[config.mk]
export PLATFORM = asap7
export DESIGN_NAME = intt_butterfly_pipe
export DESIGN_NICKNAME = d
export VERILOG_FILES = /design/src/rtl/intt_butterfly_pipe.sv
export SDC_FILE = /design/constraint.sdc
export NUM_CORES = 2
export LEC_CHECK = 0
export ABC_AREA = 1
export ABC_CLOCK_PERIOD_IN_PS = 15350
export BUFFER_PORTS_ARGS = -buffer_cell BUFx2_ASAP7_75t_R
export CAP_MARGIN = 40
export CORE_ASPECT_RATIO = 1.5
export CORE_UTILIZATION = 60
export CORNER = WC
export DETAILED_ROUTE_END_ITERATION = 10
export PLACE_DENSITY = 0.79
export SLEW_MARGIN = 5
export SYNTH_ARGS = -nofsm -noshare
export SYNTH_HDL_FRONTEND = slang
export SYNTH_SLANG_ARGS = --single-unit
[constraint.sdc]
# times in ps, capacitances in fF
create_clock -name clk -period 15350 [get_ports clk]
set_input_delay 1535 -clock clk [delete_from_list [all_inputs] [get_ports clk]]
set_output_delay 1535 -clock clk [all_outputs]
set_load 3 [all_outputs]
[src/rtl/intt_butterfly_pipe.sv]
// rtl/intt_butterfly_pipe.sv - Gentleman-Sande inverse butterfly, 3-stage valid/ready pipeline
module intt_butterfly_pipe #(
    parameter int MODULUS = 7681,
    parameter int HALVE   = 1
) (
    input  logic        clk,
    input  logic        rst,
    input  logic        in_valid,
    output logic        in_ready,
    input  logic [31:0] buffer_data_in,
    input  logic [31:0] normal_data_in,
    input  logic [31:0] twiddle_in,
    output logic        out_valid,
    input  logic        out_ready,
    output logic [31:0] positive_data_out,
    output logic [31:0] negative_data_out,
    output logic        range_err
);

    localparam logic [31:0] Q32 = 32'(MODULUS);
    localparam logic [32:0] Q33 = 33'(MODULUS);
    localparam logic [63:0] Q64 = 64'(MODULUS);

    // x * 2^-1 mod Q: odd values get Q added first so the shift is exact
    function automatic logic [31:0] halve_mod(input logic [31:0] x);
        logic [32:0] t;
        t = x[0] ? ({1'b0, x} + Q33) : {1'b0, x};
        return t[32:1];
    endfunction

    logic        stall;
    logic        en;
    logic        in_fire;

    logic        v1_q, v1_d;
    logic [31:0] s1_q, s1_d;
    logic [31:0] d1_q, d1_d;
    logic [31:0] w1_q, w1_d;

    logic        v2_q, v2_d;
    logic [63:0] p2_q, p2_d;
    logic [31:0] s2_q, s2_d;

    logic        v3_q, v3_d;
    logic [31:0] pos_q, pos_d;
    logic [31:0] neg_q, neg_d;

    logic        range_err_q, range_err_d;

    // Global enable: the whole pipe freezes while the output is held off
    always_comb begin
        stall   = v3_q & ~out_ready;
        en      = ~stall;
        in_fire = in_valid & en;
    end

    // Stage 1: modular sum and non-wrapping difference
    always_comb begin
        logic [32:0] sum;
        logic [32:0] diff;
        v1_d = v1_q;
        s1_d = s1_q;
        d1_d = d1_q;
        w1_d = w1_q;
        sum  = {1'b0, buffer_data_in} + {1'b0, normal_data_in};
        if (buffer_data_in >= normal_data_in) begin
            diff = {1'b0, buffer_data_in} - {1'b0, normal_data_in};
        end else begin
            diff = {1'b0, buffer_data_in} - {1'b0, normal_data_in} + Q33;
        end
        if (en) begin
            v1_d = in_valid;
            s1_d = (sum >= Q33) ? 32'(sum - Q33) : sum[31:0];
            d1_d = diff[31:0];
            w1_d = twiddle_in;
        end
    end

    // Stage 2: full-width difference * twiddle product
    always_comb begin
        v2_d = v2_q;
        p2_d = p2_q;
        s2_d = s2_q;
        if (en) begin
            v2_d = v1_q;
            p2_d = {32'd0, d1_q} * {32'd0, w1_q};
            s2_d = s1_q;
        end
    end

    // Stage 3: exact reduction, optional halving; data only updates on a real result
    always_comb begin
        logic [63:0] red;
        logic [31:0] v_mod;
        v3_d  = v3_q;
        pos_d = pos_q;
        neg_d = neg_q;
        red   = p2_q % Q64;
        v_mod = red[31:0];
        if (en) begin
            v3_d = v2_q;
            if (v2_q) begin
                pos_d = (HALVE != 0) ? halve_mod(s2_q) : s2_q;
                neg_d = (HALVE != 0) ? halve_mod(v_mod) : v_mod;
            end
        end
    end

    // Sticky flag for any accepted operand outside 0..Q-1
    always_comb begin
        range_err_d = range_err_q;
        if (in_fire && ((buffer_data_in >= Q32) || (normal_data_in >= Q32) || (twiddle_in >= Q32))) begin
            range_err_d = 1'b1;
        end
    end

    // Pipeline and status registers
    always_ff @(posedge clk or posedge rst) begin
        if (rst) begin
            v1_q        <= 1'b0;
            s1_q        <= '0;
            d1_q        <= '0;
            w1_q        <= '0;
            v2_q        <= 1'b0;
            p2_q        <= '0;
            s2_q        <= '0;
            v3_q        <= 1'b0;
            pos_q       <= '0;
            neg_q       <= '0;
            range_err_q <= 1'b0;
        end else begin
            v1_q        <= v1_d;
            s1_q        <= s1_d;
            d1_q        <= d1_d;
            w1_q        <= w1_d;
            v2_q        <= v2_d;
            p2_q        <= p2_d;
            s2_q        <= s2_d;
            v3_q        <= v3_d;
            pos_q       <= pos_d;
            neg_q       <= neg_d;
            range_err_q <= range_err_d;
        end
    end

    assign in_ready          = en;
    assign out_valid         = v3_q;
    assign positive_data_out = pos_q;
    assign negative_data_out = neg_q;
    assign range_err         = range_err_q;

endmodule

==> key figures <==
Outcome
  – Status: finished, final reports clean

Setup path
  – Critical Path RT: 15421 ps
  – Critical path type: reg2reg
  – Buf/Inv on CP: 17
  – CP Max Fanout: 15
  – Most frequent CP cell: OAI21x1
  – Crit end category: flip-flop
  – Slowest cell on crit path: DFFASRHQNx1
  – Arr. time, crit path: 12751 ps
  – Slowest stage delay, CP: about 120 ps
  – CP Launch Type: flip-flop
  – CP top delay family: simple AND/OR/NAND/NOR gates

Global routing
  – Grt total ovfl: 0
  – Largest net degree at the start of global routing: 74
  – First-pass GRT wire length: around 36000 um
  – Vias in the first global route: 76720
  – Tot GR Track Use: a little over an eighth

STA
  – RSZ-0062 raised after global routing: no
  – Final TNS setup: 0 ps
  – Worst slew pin tran: slightly below 300 ps
  – Fin Clk Skew: 13.32 ps
  – Setup violations, final: 0
  – Pins Over Slew Limit: 0
  – Tcrit/Tclk final: 82.61%
  – Hold Fails Final Rpt: 0
  – Tmin final: about 13000 ps
  – Slew HR: between 8 and 9%
  – Fmax: approximately 0.079 GHz

Clock tree
  – Htree depth: 1
  – Setup bufs post-CTS: 0
  – Worst-Skew Late Latency: ~110 ps
  – Clk buf depth: 3
  – Clock sink total: between 200 and 250
  – Clock-pin slew on the worst setup and hold paths: ~22 ps
  – Post-CTS Hold Buffers: 0
  – Resized cells post-CTS: 0
  – CTS tree: done
  – CTS Buf Count: 16
  – Clk root buf: BUFx16f

Synth
  – Synth warnings: 1
  – Share of synthesized registers carrying an async set or reset: 100.0%
  – Flops & latches, synth: about 240
  – Share of Yosys cell area claimed by the top area cell type: 16.31%
  – Synthesized area per cell: between 0.1 and 0.15 um^2
  – Distinct cells, synth: between 60 and 70
  – Mapped Cells: slightly above 10000
  – Register area share after synthesis: under 10%
  – Ranking of synthesized cells by area: FAx1, NOR2x1, INVx1
  – Synth Flop Type: DFFASRHQNx1
  – Yosys top cell by area: FAx1
  – Synthesized cell area: approximately 1100 um^2

Floorplanning
  – Die Wd: between 30 and 40 um
  – Height of the die: 54.61 um
  – Core ar.: 1836 um^2
  – Die area: between 2000 and 2500 um^2
  – Row cnt: around 190
  – Top Ports: about 170
  – Initial Util: 60.32%

Placed design
  – Hpwl dp: between 15000 and 20000 um
  – Port Buf Inserts: 147
  – RD Place Congestion: around 0.63
  – Dpl cells: 11000

Run
  – Maxcap violations: 0

Route
  – Wire per inst: just under 2 um
  – DRT Wirelength: about 22000 um
  – M2 wire length: between 6000 and 7000 um
  – Via count: between 70000 and 80000
  – WL M4: 2306 um
  – Top Layer Used: M7
  – Post-DRT Antenna Nets: 0
  – Vias/cell: just under 7
  – DRT iter0 DRCs: about 1400
  – Detail Route M3 WL: 12790 um
  – Drc violations: 0
  – Pre-antenna DRT Iters: 5

Layout
  – Final cell count without fillers: about 11000
  – ANT cells: 0
  – Final nets: between 10000 and 15000
  – Share of post-route cells with drive strength above 1: between 10% and 20%
  – Area Overhead vs Synth: 2.234%

Min path
  – Hold Crit Class: reg2reg
[stage by stage]
step / utilization, % / area, um^2 / hold slack, ps / worst slack (ps)
2_1_floorplan: - / 1119 / 78.23 / 3972
3_3_place_gp: 61.18 / 1123 / 82.17 / 2985
3_5_place_dp: 61.19 / 1123 / 82.45 / 2718
4_1_cts: 61.67 / 1132 / 83.06 / 2696
5_1_grt: 61.67 / 1132 / 84.93 / 2067
6_report: 61.67 / 1132 / 82.66 / 2670
[path summary, 6_finish.rpt]
kind / startpoint / end / slack, ps / cells past startpoint
max reg2reg: p2_q[54] / negative_data_out[10] / 2670 / 281
min in group asynchronous: rst / d1_q[28] / 1484 / 2
min: positive_data_out[25] / positive_data_out[25] / 83 / 1
max in group asynchronous: rst / w1_q[0] / 13461 / 4
max: p2_q[54] / negative_data_out[10] / 2670 / 281
min reg2reg: positive_data_out[25] / positive_data_out[25] / 83 / 1
[cell families (layout without fill, tap and decap cells)]
logic type	Yosys count	in the layout	share of synthesized area [%]
AO/OA/AOI/OAI	1471	1471	15.08
XOR/XNOR	736	736	10.66
adder cells (fa/ha/maj)	908	908	16.59
buffers and inverters	3093	3005	13.67
flip-flops	241	241	8.251
other	2	260	0.007900
AND/OR/NAND/NOR	3920	3920	35.74
[layout make-up]
| type | instances | area (um^2) |
|---|---|---|
| Tap cell | 486 | 14.17 |
| Inverter | 2747 | 124.0 |
| Sequential cell | 241 | 91.36 |
| Timing Repair Buffer | 232 | 17.92 |
| Clock inverter | 6 | 1.079 |
| Multi-Input combinational cell | 7035 | 864.4 |
| Clock buffer | 20 | 7.698 |
| Tie cell | 260 | 11.37 |
| Fill cell | 9492 | 703.7 |
[cells in the mapped netlist, drive strengths merged (23+ instances only)]
cell type,number
OAI22,37
AND2,429
FA,885
NAND3,295
XOR2,639
AOI22,29
BUF,346
XNOR2,97
OR2,28
NOR3,143
OA21,72
OR3,60
DFFASRHQN,241
INV,2745
OAI21,470
NOR2,1916
MAJ,23
AOI21,437
AND3,128
AOI211,24
NAND2,878
AO21,313
AO32,32
[metal layers]
metal	global-route usage, %	vias up
M3	32.56	4083
M7	0.02455	-
M1	-	28760
M5	1.821	12
M6	0	2
M2	26.56	42850
M4	2.359	318
[cell usage in the layout, fill, tap and decap left out, drive strengths merged, types with 241 or more instances in the layout]
master / n
AOI21: 437
OAI21: 470
FA: 885
DFFASRHQN: 241
NOR2: 1916
AO21: 313
BUF: 252
NAND3: 295
XOR2: 639
AND2: 429
NAND2: 878
TIEHI: 241
INV: 2749
[sequential cells by signal, summed over array words and instances, names as in the netlist]
name / count
out_valid: 1
s1_q: 32
v2_q: 1
w1_q: 32
range_err: 1
d1_q: 32
negative_data_out: 13
v1_q: 1
s2_q: 32
p2_q: 64
positive_data_out: 32
Power is left out: the tool's default activity adds up to more than one toggle a clock period on the data nets, which glitch-free logic cannot reach.
